==> src/rtl/sound_pkg.sv <==
// Shared types and constants for the sound event player: FSM states,
// melody identifiers and the packed {tone, dur} note word.
package sound_pkg;

  typedef enum logic [1:0] {
    S_IDLE,
    S_LOAD,
    S_PLAY,
    S_GAP
  } state_t;

  localparam logic [1:0] MEL_COLLISION = 2'd0;
  localparam logic [1:0] MEL_SCORED    = 2'd1;
  localparam logic [1:0] MEL_WIN       = 2'd2;
  localparam logic [1:0] MEL_LOSE      = 2'd3;

  typedef struct packed {
    logic [3:0] tone;
    logic [3:0] dur;
  } note_t;

  localparam note_t      NOTE_END      = 8'h00;
  localparam logic [2:0] NOTE_IDX_LAST = 3'd7;

  function automatic note_t mk_note(input logic [3:0] tone, input logic [3:0] dur);
    note_t n;
    n.tone = tone;
    n.dur  = dur;
    return n;
  endfunction

endpackage

==> src/rtl/sound_melody_rom.sv <==
// Combinational 32x8 melody table addressed by {melody_id, note_idx}.
// Any slot not listed returns the end marker.
module sound_melody_rom
  import sound_pkg::*;
(
  input  logic [4:0] addr_i,
  output note_t      note_o
);

  always_comb begin
    note_o = NOTE_END;
    case (addr_i)
      {MEL_COLLISION, 3'd0}: note_o = mk_note(4'd12, 4'd2);

      {MEL_SCORED, 3'd0}:    note_o = mk_note(4'd8,  4'd3);
      {MEL_SCORED, 3'd1}:    note_o = mk_note(4'd10, 4'd3);
      {MEL_SCORED, 3'd2}:    note_o = mk_note(4'd12, 4'd6);

      {MEL_WIN, 3'd0}:       note_o = mk_note(4'd8,  4'd4);
      {MEL_WIN, 3'd1}:       note_o = mk_note(4'd10, 4'd4);
      {MEL_WIN, 3'd2}:       note_o = mk_note(4'd12, 4'd4);
      {MEL_WIN, 3'd3}:       note_o = mk_note(4'd13, 4'd4);
      {MEL_WIN, 3'd4}:       note_o = mk_note(4'd15, 4'd10);

      {MEL_LOSE, 3'd0}:      note_o = mk_note(4'd12, 4'd6);
      {MEL_LOSE, 3'd1}:      note_o = mk_note(4'd10, 4'd6);
      {MEL_LOSE, 3'd2}:      note_o = mk_note(4'd8,  4'd6);
      {MEL_LOSE, 3'd3}:      note_o = mk_note(4'd5,  4'd12);
      default:               note_o = NOTE_END;
    endcase
  end

endmodule

==> src/rtl/sound_event_player.sv <==
// Game sound sequencer: picks the highest-priority rising event and plays its
// melody note by note, timed in video frames. Optional: SND_COLLISION_EN.
module sound_event_player
  import sound_pkg::*;
#(
  parameter int DUR_UNIT_FRAMES = 1
) (
  input  logic       clk,
  input  logic       resetN,
  input  logic       startOfFrame,
  input  logic       winPulse,
  input  logic       losePulse,
  input  logic       scoredPulse,
  input  logic       collisionPulse,
  output logic [3:0] tone_idx,
  output logic       sound_en,
  output logic       busy,
  output logic [1:0] melody_id,
  output logic       soundDonePulse
);

  localparam logic [3:0] PRESC_LAST = 4'(DUR_UNIT_FRAMES - 1);

  state_t     state_q, state_d;
  logic [1:0] mel_q, mel_d;
  logic [2:0] idx_q, idx_d;
  logic [3:0] tone_q, tone_d;
  logic [3:0] dur_q, dur_d;
  logic [3:0] presc_q, presc_d;
  logic       done_q, done_d;

  logic       win_prev_q, lose_prev_q, scored_prev_q;
  logic       coll_rise;
  logic       ev_vld;
  logic [1:0] ev_id;
  logic       accept;
  logic [2:0] idx_next;
  logic       next_terminal;
  note_t      rom_note;

  // Edge registers simply track the inputs, so after reset they already hold
  // the current level and a held-high input is not seen as a new event.
  always_ff @(posedge clk) begin
    win_prev_q    <= winPulse;
    lose_prev_q   <= losePulse;
    scored_prev_q <= scoredPulse;
  end

`ifdef SND_COLLISION_EN
  logic coll_prev_q;
  always_ff @(posedge clk) coll_prev_q <= collisionPulse;
  assign coll_rise = collisionPulse & ~coll_prev_q;
`else
  logic unused_collision;
  assign unused_collision = collisionPulse;
  assign coll_rise        = 1'b0;
`endif

  always_comb begin
    ev_vld = 1'b1;
    ev_id  = MEL_COLLISION;
    if (losePulse & ~lose_prev_q)          ev_id = MEL_LOSE;
    else if (winPulse & ~win_prev_q)       ev_id = MEL_WIN;
    else if (scoredPulse & ~scored_prev_q) ev_id = MEL_SCORED;
    else if (coll_rise)                    ev_id = MEL_COLLISION;
    else                                   ev_vld = 1'b0;
  end

  assign accept = ev_vld && ((state_q == S_IDLE) || (ev_id > mel_q));

  // While in the gap the table is looked up one note ahead.
  assign idx_next      = idx_q + 3'd1;
  assign next_terminal = (rom_note.dur == 4'd0) || (idx_next == NOTE_IDX_LAST);

  sound_melody_rom u_rom (
    .addr_i ({mel_q, (state_q == S_GAP) ? idx_next : idx_q}),
    .note_o (rom_note)
  );

  always_comb begin
    state_d = state_q;
    mel_d   = mel_q;
    idx_d   = idx_q;
    tone_d  = tone_q;
    dur_d   = dur_q;
    presc_d = presc_q;
    done_d  = 1'b0;
    if (accept) begin
      state_d = S_LOAD;
      mel_d   = ev_id;
      idx_d   = '0;
      tone_d  = '0;
      dur_d   = '0;
      presc_d = '0;
    end else begin
      case (state_q)
        S_IDLE: state_d = S_IDLE;
        S_LOAD: begin
          state_d = S_PLAY;
          tone_d  = rom_note.tone;
          dur_d   = rom_note.dur;
          presc_d = '0;
        end
        S_PLAY: begin
          if (startOfFrame) begin
            if (presc_q == PRESC_LAST) begin
              presc_d = '0;
              dur_d   = dur_q - 4'd1;
              if (dur_q <= 4'd1) state_d = S_GAP;
            end else begin
              presc_d = presc_q + 4'd1;
            end
          end
        end
        S_GAP: begin
          if (startOfFrame) begin
            if (next_terminal) begin
              state_d = S_IDLE;
              done_d  = 1'b1;
              idx_d   = '0;
              tone_d  = '0;
              dur_d   = '0;
            end else begin
              state_d = S_PLAY;
              idx_d   = idx_next;
              tone_d  = rom_note.tone;
              dur_d   = rom_note.dur;
              presc_d = '0;
            end
          end
        end
        default: state_d = S_IDLE;
      endcase
    end
  end

  always_ff @(posedge clk) begin
    if (!resetN) begin
      state_q <= S_IDLE;
      mel_q   <= MEL_COLLISION;
      idx_q   <= '0;
      tone_q  <= '0;
      dur_q   <= '0;
      presc_q <= '0;
      done_q  <= 1'b0;
    end else begin
      state_q <= state_d;
      mel_q   <= mel_d;
      idx_q   <= idx_d;
      tone_q  <= tone_d;
      dur_q   <= dur_d;
      presc_q <= presc_d;
      done_q  <= done_d;
    end
  end

  assign tone_idx       = (state_q == S_PLAY) ? tone_q : 4'd0;
  assign sound_en       = (state_q == S_PLAY) && (tone_q != 4'd0);
  assign busy           = (state_q != S_IDLE);
  assign melody_id      = mel_q;
  assign soundDonePulse = done_q;

endmodule

==> config.mk <==
export PLATFORM = ihp-sg13g2
export DESIGN_NAME = sound_event_player
export DESIGN_NICKNAME = d
export VERILOG_FILES = /design/src/rtl/sound_pkg.sv /design/src/rtl/sound_melody_rom.sv /design/src/rtl/sound_event_player.sv
export SDC_FILE = /design/constraint.sdc
export NUM_CORES = 1
export LEC_CHECK = 0
export ABC_CLOCK_PERIOD_IN_PS = 1300
export BUFFER_PORTS_ARGS = -buffer_cell sg13g2_buf_4
export CAP_MARGIN = 20
export CORE_MARGIN = 24
export CORE_UTILIZATION = 28
export DETAILED_ROUTE_END_ITERATION = 10
export GPL_TIMING_DRIVEN = 1
export PLACE_DENSITY = 0.39
export SETUP_SLACK_MARGIN = 0.3
export SLEW_MARGIN = 20
export SYNTH_ARGS = -nofsm -noshare
export SYNTH_HDL_FRONTEND = slang
export SYNTH_SLANG_ARGS = --single-unit
export TNS_END_PERCENT = 20
==> constraint.sdc <==
create_clock -name clk -period 1.3 [get_ports clk]
set_input_delay 0.065 -clock clk [delete_from_list [all_inputs] [get_ports clk]]
set_output_delay 0.065 -clock clk [all_outputs]
set_load 0.01 [all_outputs]
Word level (Yosys, flattened, before mapping)
Memory sizes are Yosys's and may differ from the RTL's.
Cells that the tools add are included.
{ "classes": {"n_addsub": 3, "n_lt_le_gt_ge": 2, "n_eq_ne": 13, "muxes": 30, "n_bitwise": 9, "n_reduce_logical": 19} }
{ "op_table": {"columns": ["operator", "count"], "rows": [
  ["$mux 4", 11],
  ["$pmux 4 s3", 2],
  ["$reduce_and 4->1", 4],
  ["$mux 2", 7],
  ["$ne 3x3->1 const B", 4],
  ["$ne 2x2->1 const B", 5],
  ["$logic_not 4->1", 2],
  ["$pmux 2 s4", 1],
  ["$pmux 4 s2", 1],
  ["$mux 1", 6],
  ["$mux 3", 2],
  ["$not 1->1", 6],
  ["$add 4x1->4 const B", 1],
  ["$eq 2x2->1 const B", 2],
  ["$le 4x1->1 const B", 1],
  ["$reduce_and 2->1", 2],
  ["$reduce_bool 2->1", 2],
  ["$reduce_bool 4->1", 1],
  ["$reduce_or 4->1", 1],
  ["$sub 4x1->4 const B", 1],
  ["$add 3x1->3 const B", 1],
  ["$and 1x1->1", 3],
  ["$eq 3x3->1 const B", 1],
  ["$reduce_bool 3->1", 1],
  ["other kinds (6)", 8]
]} }
{ "totals": {"reg_bits": 23, "mem_bits_ro": 256, "out_inout_bits": 9, "elab_cells": 88, "n_memories": 1} }
{ "mem_list": {"columns": ["name", "words", "width", "rd", "rd_clocked_by_memory_dff", "write_ports", "line", "source"], "rows": [
  ["(name not given)", 32, 8, 1, 0, 0, "sound_melody_rom.sv:12", "case (addr_i)"]
]} }

Longest topological paths before layout
Gate-level depths: netlist of run 1.
{ "logic_depth": {"ltp_word": 10, "depth_mapped": 7, "mapped_depth_nobuf": 5} }

Modules after synthesis
A second synthesis of run 1 with hierarchy kept.
{ "unflattened": {"cells_unflattened": 207, "hier_area_um2": 2944.5} }
{ "by_module_without_submodules": {"columns": ["module", "n_inst", "cells_each", "area_per_inst_um2", "seq_area_each_um2"], "rows": [
  ["sound_event_player", 1, 171, 2588.8, 1126.7],
  ["sound_melody_rom", 1, 36, 355.6, 0.0]
]} }

Worst setup path before layout of run 1
Ideal clock, no wire load.
{ "synth_path": {"path_kind": "register to register", "from": "reg mel_q[0] (netlist: melody_id[0])", "to": "reg tone_q[2]", "setup_ns": 0.139, "arrival_time_ns": 0.854, "required_ns": 1.161, "slack_ns": 0.306, "stages_incl_launch_ff": 8, "path_buffers": 3, "cell_sequence": "dfrbpq_1 -> buf_2 -> inv_1 -> a22oi_1 -> nand3_1 -> buf_4 -> buf_8 -> a221oi_1"} }
{ "synth_between": {"elab_chain_len": 6, "word_cells_on_any_way": 10, "classes_between": "1 x order compare; 3 x mux; 5 x reduce/logical; 1 x memory"} }
{ "synth_lines": {"columns": ["element", "line", "source"], "rows": [
  ["start: declaration", "sound_event_player.sv:25", "logic [1:0] mel_q, mel_d;"],
  ["start signal: assignment", "sound_event_player.sv:148", "mel_q <= mel_d;"],
  ["$mem_v2 32x8", null, null],
  ["$logic_not 4->1", "sound_event_player.sv:73", "assign next_terminal = (rom_note.dur == 4'd0) || (idx_next == NOTE_IDX_LAST);"],
  ["$logic_or 1x1->1", "sound_event_player.sv:73", null],
  ["$mux 4", "sound_event_player.sv:117", "if (next_terminal) begin"],
  ["$mux 4", "sound_event_player.sv:116", "if (startOfFrame) begin"],
  ["$pmux 4 s2", "sound_event_player.sv:96", "case (state_q)"],
  ["end signal: assignment", "sound_event_player.sv:150", "tone_q <= tone_d;"],
  ["end: declaration", "sound_event_player.sv:27", "logic [3:0] tone_q, tone_d;"]
]} }
Parallel ways exist; a longest one is shown, timed or not. The select of a mux whose other input is x is not followed.
A chain may end at the register's enable or synchronous reset.

Worst setup path after layout of run 1
{ "layout_path": {"from": "reg state_q[1]", "to": "reg tone_q[2]"} }
{ "layout_between": {"elab_chain_len": 8, "word_cells_on_any_way": 16, "classes_between": "3 x eq/ne; 4 x mux; 8 x reduce/logical; 1 x memory"} }
{ "layout_lines": {"columns": ["element", "line", "source"], "rows": [
  ["start: declaration", "sound_event_player.sv:24", "state_t state_q, state_d;"],
  ["start signal: assignment", "sound_event_player.sv:147", "state_q <= state_d;"],
  ["$eq 2x2->1", "sound_event_player.sv:76, sound_event_player.sv:96", null],
  ["$mux 3", "sound_event_player.sv:76", ".addr_i ({mel_q, (state_q == S_GAP) ? idx_next : idx_q}),"],
  ["$mem_v2 32x8", null, null],
  ["$logic_not 4->1", "sound_event_player.sv:73", null],
  ["$logic_or 1x1->1", "sound_event_player.sv:73", null],
  ["$mux 4", "sound_event_player.sv:117", null],
  ["$mux 4", "sound_event_player.sv:116", null],
  ["$pmux 4 s2", "sound_event_player.sv:96", null]
]} }
Parallel ways exist; a longest one is shown, timed or not. The select of a mux whose other input is x is not followed.

==> results of run 1 <==
[worst paths after layout]
check | startpoint | end | slack, ns | depth (start not counted)
setup / recovery | state_q[1] | tone_q[2] | 0.20 | 6
hold / removal | resetN | melody_id[0] | 0.03 | 3
setup reg to reg | state_q[1] | tone_q[2] | 0.20 | 6
hold reg to reg | presc_q[3] | presc_q[3] | 0.33 | 2
[sequential cells by signal, summed over array words and instances, names as in the netlist]
| signal | cells |
|---|---|
| presc_q | 4 |
| melody_id | 2 |
| soundDonePulse | 1 |
| tone_q | 4 |
| scored_prev_q | 1 |
| state_q | 2 |
| win_prev_q | 1 |
| dur_q | 4 |
| lose_prev_q | 1 |
| idx_q | 3 |
[stage by stage]
step	area, um2	total power, uW	util (%)
floorplan	3410	1210	-
global placement	3610	1290	32.9
detailed placement	3610	1280	32.9
CTS	4280	1710	39.0
global route	4400	1810	40.1
finish	4400	1720	40.1
[Yosys cell counts]
cell type,number
dfrbpq_1,23
nand3b_1,1
nand2b_1,7
nor4_1,7
nand2_2,1
a221oi_1,9
and4_1,2
buf_4,5
nor3_1,11
tiehi,1
and2_1,7
buf_2,3
xor2_1,1
nor2b_1,12
mux2_1,2
buf_1,1
a21oi_1,28
nor2b_2,2
buf_8,6
a22oi_1,5
a21o_1,3
and3_1,1
nand2_1,15
o21ai_1,15
nand4_1,6
xnor2_1,2
nor2_1,23
inv_1,17
nand3_1,13
or4_1,2
nor2_2,1
nor3_2,2
or2_1,5
[layout make-up]
cell class              instances  area share (%)
clock buffers                   5            1.65
multi-input cells             183            42.8
tie cells                      23            3.79
inverters                      17            2.39
flip-flops and latches         23            25.9
clock inverters                 1           0.124
repair buffers                 89            23.3
[logic make-up after synthesis]
group                     after synthesis  share of synthesized area (%)
buffers and inverters                  32                           10.5
muxes                                   2                           1.12
and+or+nand+nor                       118                           33.2
xor gates and xnor gates                3                           1.34
DFF                                    23                           34.7
AOI/OAI and AO/OA                      60                           18.9
other                                   1                          0.223
[worst max-delay path: stages (launching register included)]
cell and delay [ns]:
dfrbpq_2 0.25, nand2_1 0.12, buf_2 0.13, nor3_1 0.13, a22oi_1 0.10, and4_1 0.11
a221oi_1 0.13
[routing by layer]
metal / up-vias / GRT usage [%]
Metal5: - / 0
Metal4: 0 / 0.264
Metal3: 68 / 7.08
Metal2: 868 / 11.4
Metal1: 1047 / -
[report_power, final]
part | internal [uW] | switching [uW] | total (uW)
registers | 991 | 25.3 | 1020
logic | 203 | 190 | 393
clock network | 144 | 163 | 307
[timing repair]
action	4_1_cts	5_1_grt
pin swaps	23	13
hold endpoints to repair	3	0
setup buffers	32	9
endpoints found under the setup margin	23	23
hold buffers	3	0
gates resized for setup	56	12
==> results.yml, run 1 <==
floorplan:
  die_height_um: 156
  dieArea_um2: 24200
  ios: 16
  rows: 27
  taps: 0
  core_area_um2: 11000
  die_w_um: 156
  initial_core_util_pct: 29.6
timing:
  worst_pin_slew_ns: 0.181
  drv_fanout: 0
  layout_setup_ws_ns: 0.195
  maxSlewViolCount: 0
  fin_skew_ns: 0.00420
  relSlewSlack_pct: 92.8
  fin_crit_ns: 1.10
  finalSetupTns_ns: 0
  finalSetupViolCount: 0
  hold_viol_final: 0
  rsz0062_at_grt: "true"
  finalCritPeriodShare_pct: 85.0
  fmax_mhz: 905
  hold_ws_ns: 0.0283
layout:
  nets: 349
  area_growth_pct: 35.5
  final_common_cell: "buf_1"
  seqCellArea_um2: 1140
  final_cell_mix: "buf_1, a21oi_1, buf_4, tiehi, nor2_1"
  diodes: 0
  drive_gt1_share_pct: 27.6
  multi_input_area_um2: 1890
  fin_cells: 341
  fill_cells: 731
synth:
  synth_top_area_share_pct: 34.7
  yosys.area.top_type: "dfrbpq_1"
  ys_seq_area_share_pct: 34.7
  ys_types: 33
  syn-instance-count: 239
  post_synth_instance_area_um2: 3250
  synth_seq_cells: 23
  yosys-top-cells-area: "dfrbpq_1, a21oi_1, nor2_1"
  syn_area_per_cell_um2: 13.6
  yosysWarnings: 1
placement:
  place_ws_ns: 0.127
  routabilityCongestion: 0.474
  port-buffer-count: 14
  placedCellCount: 291
  hpwl_um: 5620
grt:
  antenna_found_initial: 0
  track_usage_pct: 4.55
  grt_pass1_vias: 2002
  grt_pass1_wl_um: 12500
  grt_overflow: 0
  grt_max_degree: 9
detailed_routing:
  dr.pass1.iters: 4
  metal3WireLength_um: 3510
  drt-total-wl_um: 7930
  avgViaCountPerCell: 5.82
  via_count: 1983
  ant_nets: 0
  route.metal4.wl_um: 500
  wl_metal2_um: 3910
  drt-initial-drc-count: 103
  route.detailed.drc: 0
  dr.max_layer_used: "Metal4"
  routedWlPerCell_um: 23.2
status:
  status: "complete, no violations"
cts:
  clock-root-buffer: "buf_4"
  cts_made_buffers: 5
  htree_num_levels: 2
  clkTransAtPathRegs_ns: 0.05
  cts_sinks: 23
  cts_tree: "done"
  clock_path_buffers: 2
  clk_latency_ns: 0.19
worst_setup_path:
  cp.required_ns: 1.35
  path_max_fanout: 7
  critPathLaunchType: "flip-flop"
  critPathArrivalTime_ns: 1.16
  crit_type: "flip-flop to flip-flop"
  setup.worst_path.end_class: "flip-flop"
min_path:
  hp-class: "input pin to flip-flop"
power_and_ir_drop:
  p_per_area_nw_per_um2: 390
  p_leak_uw: 0.429
  vdd_drop_max_v: 0.00291
run:
  cap_violations: 0
No activity file was read; power rests on OpenSTA's default activity.
==> run 2: changes to the inputs <==
--- a/config.mk
+++ b/config.mk
@@ -5,14 +5,14 @@
 export SDC_FILE = /design/constraint.sdc
 export NUM_CORES = 1
 export LEC_CHECK = 0
-export ABC_CLOCK_PERIOD_IN_PS = 1300
+export ABC_CLOCK_PERIOD_IN_PS = 1000
 export BUFFER_PORTS_ARGS = -buffer_cell sg13g2_buf_4
 export CAP_MARGIN = 20
 export CORE_MARGIN = 24
 export CORE_UTILIZATION = 28
 export DETAILED_ROUTE_END_ITERATION = 10
 export GPL_TIMING_DRIVEN = 1
-export PLACE_DENSITY = 0.39
+export PLACE_DENSITY = 0.41
 export SETUP_SLACK_MARGIN = 0.3
 export SLEW_MARGIN = 20
 export SYNTH_ARGS = -nofsm -noshare
==> constraint.sdc (replaced) <==
create_clock -name clk -period 1 [get_ports clk]
set_input_delay 0.05 -clock clk [delete_from_list [all_inputs] [get_ports clk]]
set_output_delay 0.05 -clock clk [all_outputs]
set_load 0.01 [all_outputs]
==> run 2 against run 1 <==
  * The flow now finishes with violations (setup timing)
  * Flip-flop and latch count is the same
  * Clock-buffer cell count grew 1
  * Final cell count grew 5.3%
  * Register-to-register slack lost 0.24 ns
  * Global-route usage shrank 0.091 points
  * Die area is the same
  * Utilization grew 1.0 points
  * Highest routed layer is now Metal5
==> results.yml, run 2 (synthesized netlist as in run 1, its figures left out) <==
status:
  status: "complete, but fails checks"
  violations: "setup timing"
worst_setup_path:
  critPathLaunchType: "flip-flop"
  critPathArrivalTime_ns: 1.10
  cp.required_ns: 1.06
  path_max_fanout: 7
  worst-path-buf-inv: 1
  cp_top_family: "simple AND/OR/NAND/NOR gates"
  crit_type: "flip-flop to flip-flop"
  r2r_start: "state_q[1]"
  crit_chain: "buf_8, a21o_2, nand4_1, nand2_1, a221oi_1, nor3_1"
  setup.worst_path.end_class: "flip-flop"
  worst_path_largest_cell_delay_ns: 0.24
  r2r_end: "dur_q[3]"
  reg2regPathDepth: 6
  regToRegSetupSlack_ns: -0.04
  critical-path-slowest-cell: "dfrbpq_2"
detailed_routing:
  drt-total-wl_um: 7770
  ant_nets: 0
  avgViaCountPerCell: 5.64
  route.metal4.wl_um: 144
  metal3WireLength_um: 3500
  dr.pass1.iters: 4
  route.detailed.drc: 0
  wl_metal2_um: 4110
  drt-initial-drc-count: 175
  routedWlPerCell_um: 21.6
  via_count: 2025
run:
  cap_violations: 0
power_and_ir_drop:
  vdd_drop_max_v: 0.00623
  total_power_uw: 2200
  p_leak_uw: 0.422
  p_per_area_nw_per_um2: 486
cts:
  clk_latency_ns: 0.20
  clkTransAtPathRegs_ns: 0.05
  cts_made_buffers: 5
  cts_sinks: 23
  clock-root-buffer: "buf_4"
  htree_num_levels: 2
  clock_path_buffers: 2
  cts_tree: "done"
timing:
  hold_ws_ns: 0.0295
  hold_viol_final: 0
  fin_skew_ns: 0.00931
  relSlewSlack_pct: 91.9
  maxSlewViolCount: 0
  worst_pin_slew_ns: 0.202
  finalSetupViolCount: 12
  finalCritPeriodShare_pct: 104
  fmax_mhz: 960
  drv_fanout: 0
  layout_setup_ws_ns: -0.0418
  fin_crit_ns: 1.04
  rsz0062_at_grt: "true"
layout:
  reg_top3: "dur_q: 4 flops, presc_q: 4 flops, tone_q: 4 flops"
  seqCellArea_um2: 1140
  final_cell_mix: "buf_1, a21oi_1, tiehi"
  fill_cells: 740
  final_common_cell: "buf_1"
  nets: 366
  fin_util_pct: 41.2
  area_growth_pct: 39.1
  diodes: 0
  fin_cells: 359
  fin_area_um2: 4520
  drive_gt1_share_pct: 24.5
  multi_input_area_um2: 1880
placement:
  hpwl_um: 6150
  routabilityCongestion: 0.474
  placedCellCount: 339
  port-buffer-count: 14
  placed_cell_area_um2: 4080
floorplan:
  die_w_um: 156
  ios: 16
  initial_core_util_pct: 29.6
  core_area_um2: 11000
  rows: 27
  die_height_um: 156
  dieArea_um2: 24200
  taps: 0
min_path:
  hold_end: "state_q[0]"
  hp-start: "resetN"
  holdPathStages: 3
  hp-class: "input pin to flip-flop"
grt:
  grt_pass1_vias: 2053
  grt_pass1_wl_um: 12400
  antenna_found_initial: 0
  track_usage_pct: 4.46
  grt_overflow: 0
  grt_max_degree: 9
==> run 2: repair_timing <==
item | in CTS | in global routing
hold buffers | 4 | 0
endpoints found under the hold margin | 4 | 0
setup buffers | 7 | 2
setup endpoints to repair | 26 | 26
pin swaps | 11 | 9
gates resized for setup | 20 | 26
==> run 2: area by class of cell <==
| type | instances | area share [%] |
|---|---|---|
| Clock buffer | 6 | 1.77 |
| Clock inverter | 1 | 0.121 |
| Inverter | 17 | 2.41 |
| Multi-Input combinational cell | 183 | 41.7 |
| Sequential cell | 23 | 25.2 |
| Tie cell | 23 | 3.70 |
| Timing Repair Buffer | 106 | 25.1 |
==> run 2: stage by stage <==
step	setup slack, ns	TNS (ns)
after detailed placement	-0.0617	-0.482
final	-0.0418	-0.271
after CTS	-0.0513	-0.535
after floorplan	0.0963	0
after global routing	-0.127	-1.81
after global placement	-0.102	-0.589
==> run 2: worst reg2reg max path, delay by kind of cell, from the launching register on <==
kind / cells / stage delay [ns]
simple gates: 3 / 0.36
flops: 1 / 0.24
compound gates: 2 / 0.22
buf+inv: 1 / 0.10
==> run 2: worst max-delay path by stage <==
| stage | slack (ns) | start | endpoint | cells after the start |
|---|---|---|---|---|
| 2_1_floorplan | 0.1 | state_q[0] | tone_q[1] | 5 |
| 3_3_place_gp | -0.10 | idx_q[1] | tone_q[2] | 8 |
| 3_5_place_dp | -0.06 | state_q[1] | tone_q[2] | 5 |
| 4_1_cts | -0.05 | state_q[1] | tone_idx[0] | 6 |
| 5_1_grt | -0.13 | melody_id[0] | tone_q[3] | 6 |
| 6_report | -0.04 | state_q[1] | dur_q[3] | 6 |
==> run 2: per-layer routing <==
layer	GRT usage, %	vias up	part of all wire [%]
Metal1	-	1077	-
Metal2	10.6	903	53
Metal3	7.56	41	45
Metal4	0	4	1.9
Metal5	0	-	0.28
==> run 2: report_power, final <==
part / internal, uW / switching, uW
Clock: 199 / 230
Combinational: 218 / 235
Sequential: 1290 / 25.7
==> run 3: changes to the inputs <==
--- a/config.mk
+++ b/config.mk
@@ -5,6 +5,7 @@
 export SDC_FILE = /design/constraint.sdc
 export NUM_CORES = 1
 export LEC_CHECK = 0
+export ABC_AREA = 1
 export ABC_CLOCK_PERIOD_IN_PS = 1000
 export BUFFER_PORTS_ARGS = -buffer_cell sg13g2_buf_4
 export CAP_MARGIN = 20
==> run 3 against run 2 <==
  * The run still ends with setup timing unresolved
  * Clock-buffer cell count is 1 higher
  * Via count is 23% lower
  * Total power is 10% higher
  * Sequential share of layout area is 4.0 points higher
  * Highest routed layer is now Metal4
  * Final cell count is 9.5% lower
  * Area after synthesis is 19% lower
  * First-iteration DRC count is 59% lower
  * Maximum frequency is 15% lower
  * Non-clock buffer count is 11 lower
==> results.yml, run 3 <==
status:
  status: "complete, but fails checks"
  violations: "setup timing"
placement:
  port-buffer-count: 14
  placedCellCount: 302
  routabilityCongestion: 0.478
  hpwl_um: 4370
synth:
  yosysMostFrequentCell: "nand2_1"
  netlist_top_cells_count: "nand2_1, inv_1, dfrbpq_1"
  synth_top_flop_cell: "dfrbpq_1"
  syn-instance-count: 203
  synth_seq_cells: 23
  yosysWarnings: 1
  yosys-top-cells-area: "dfrbpq_1, nand2_1, a21oi_1"
  ys_types: 21
  synth_top_area_share_pct: 42.8
  ys_seq_area_share_pct: 42.8
  yosys.area.top_type: "dfrbpq_1"
  post_synth_instance_area_um2: 2630
  syn_area_per_cell_um2: 13.0
grt:
  grt_pass1_vias: 1689
  grt_pass1_wl_um: 9240
  grt_max_degree: 9
  grt_overflow: 0
  antenna_found_initial: 0
  track_usage_pct: 3.81
layout:
  fill_cells: 616
  area_growth_pct: 47.7
  fin_cells: 325
  seqCellArea_um2: 1140
  reg_top3: "dur_q: 4 flops, presc_q: 4 flops, tone_q: 4 flops"
  final_cell_mix: "buf_1, nand2_1, inv_1"
  final_common_cell: "buf_1"
  drive_gt1_share_pct: 22.8
  diodes: 0
  multi_input_area_um2: 1400
  nets: 331
detailed_routing:
  routedWlPerCell_um: 17.2
  route.detailed.drc: 0
  via_count: 1565
  avgViaCountPerCell: 4.82
  drt-initial-drc-count: 72
  drt-total-wl_um: 5600
  dr.pass1.iters: 4
  ant_nets: 0
timing:
  drv_fanout: 0
  layout_setup_ws_ns: -0.228
  maxSlewViolCount: 0
  fin_crit_ns: 1.23
  finalCritPeriodShare_pct: 123
  fin_skew_ns: 0.00767
  hold_ws_ns: 0.0208
  fmax_mhz: 815
  relSlewSlack_pct: 91.1
  hold_viol_final: 0
  worst_pin_slew_ns: 0.223
  rsz0062_at_grt: "true"
  finalSetupViolCount: 24
run:
  cap_violations: 0
cts:
  cts_made_buffers: 5
  clock-root-buffer: "buf_4"
  cts_tree: "done"
  htree_num_levels: 2
  clkTransAtPathRegs_ns: 0.05
  clk_latency_ns: 0.20
  clock_path_buffers: 2
  cts_sinks: 23
min_path:
  holdPathStages: 3
  hp-class: "input pin to flip-flop"
power_and_ir_drop:
  p_leak_uw: 0.343
  vdd_drop_max_v: 0.00777
  total_power_uw: 2420
  p_per_area_nw_per_um2: 622
worst_setup_path:
  crit_type: "flip-flop to flip-flop"
  reg2regPathDepth: 11
  path_max_fanout: 6
  cp.required_ns: 1.07
  setup.worst_path.end_class: "flip-flop"
  critPathLaunchType: "flip-flop"
  critPathArrivalTime_ns: 1.30
floorplan:
  core_area_um2: 9160
  die_height_um: 145
  dieArea_um2: 21000
  die_w_um: 145
  taps: 0
  initial_core_util_pct: 28.8
  ios: 16
  rows: 25
## run 3: final timing paths
check	slack [ns]	to	startpoint
worst min register to register	0.33	tone_q[1]	tone_q[1]
worst max register to register	-0.23	tone_q[2]	idx_q[0]
worst max-delay path	-0.23	tone_q[2]	idx_q[0]
worst min-delay path	0.02	melody_id[0]	resetN
## run 3: area by class of cell
cell class                      instances  area share [%]
Multi-Input combinational cell        149            35.9
Inverter                               27            4.06
Sequential cell                        23            29.2
Clock buffer                            7            2.24
Tie cell                               23            4.29
Clock inverter                          1           0.140
Timing Repair Buffer                   95            24.1
## run 3: timing repair
action                                  4_1_cts  5_1_grt
endpoints found under the setup margin       27       28
gates resized for setup                      23       13
endpoints found under the hold margin         3        0
setup buffers                                 7        5
hold buffers                                  3        0
pin swaps                                     5        5
## run 3: worst max-delay path, stage by stage (launching register included)
cell      delay, ns
dfrbpq_2       0.22
xor2_1         0.16
nand2_2        0.08
nand3_1        0.08
buf_1          0.08
buf_1          0.06
buf_1          0.06
buf_1          0.06
buf_1          0.06
nand3_1        0.10
a21oi_2        0.09
a221oi_1       0.06
## run 3: power breakdown
part / internal, uW / switching, uW
clock network: 210 / 228
registers: 1340 / 33.8
logic: 301 / 310
total: 1850 / 573
## run 3: kinds of logic (layout without fill, tap and decap cells)
family | Yosys count | after routing | share of synthesized area (%)
AOI/OAI and AO/OA | 40 | 40 | 14.2
xor gates and xnor gates | 2 | 2 | 1.10
buffers and inverters | 30 | 130 | 6.68
DFF | 23 | 23 | 42.8
other | 1 | 23 | 0.275
and+or+nand+nor | 107 | 107 | 35.0
## run 3: metal layers
metal,track usage [%],vias to the layer above,routed length (um)
Metal1,-,903,-
Metal2,9.10,650,3050
Metal3,6.44,12,2500
Metal4,0,0,39
Metal5,0,-,0
## run 3: per-stage QoR
step	utilization (%)	cell area (um2)	setup WS, ns	setup TNS (ns)
after floorplan	-	2820	-0.170	-1.13
after global placement	38.2	3500	-0.265	-3.49
after detailed placement	38.2	3500	-0.267	-3.38
after CTS	41.5	3800	-0.232	-3.43
after global routing	42.5	3890	-0.354	-6.09
final	42.5	3890	-0.228	-3.21
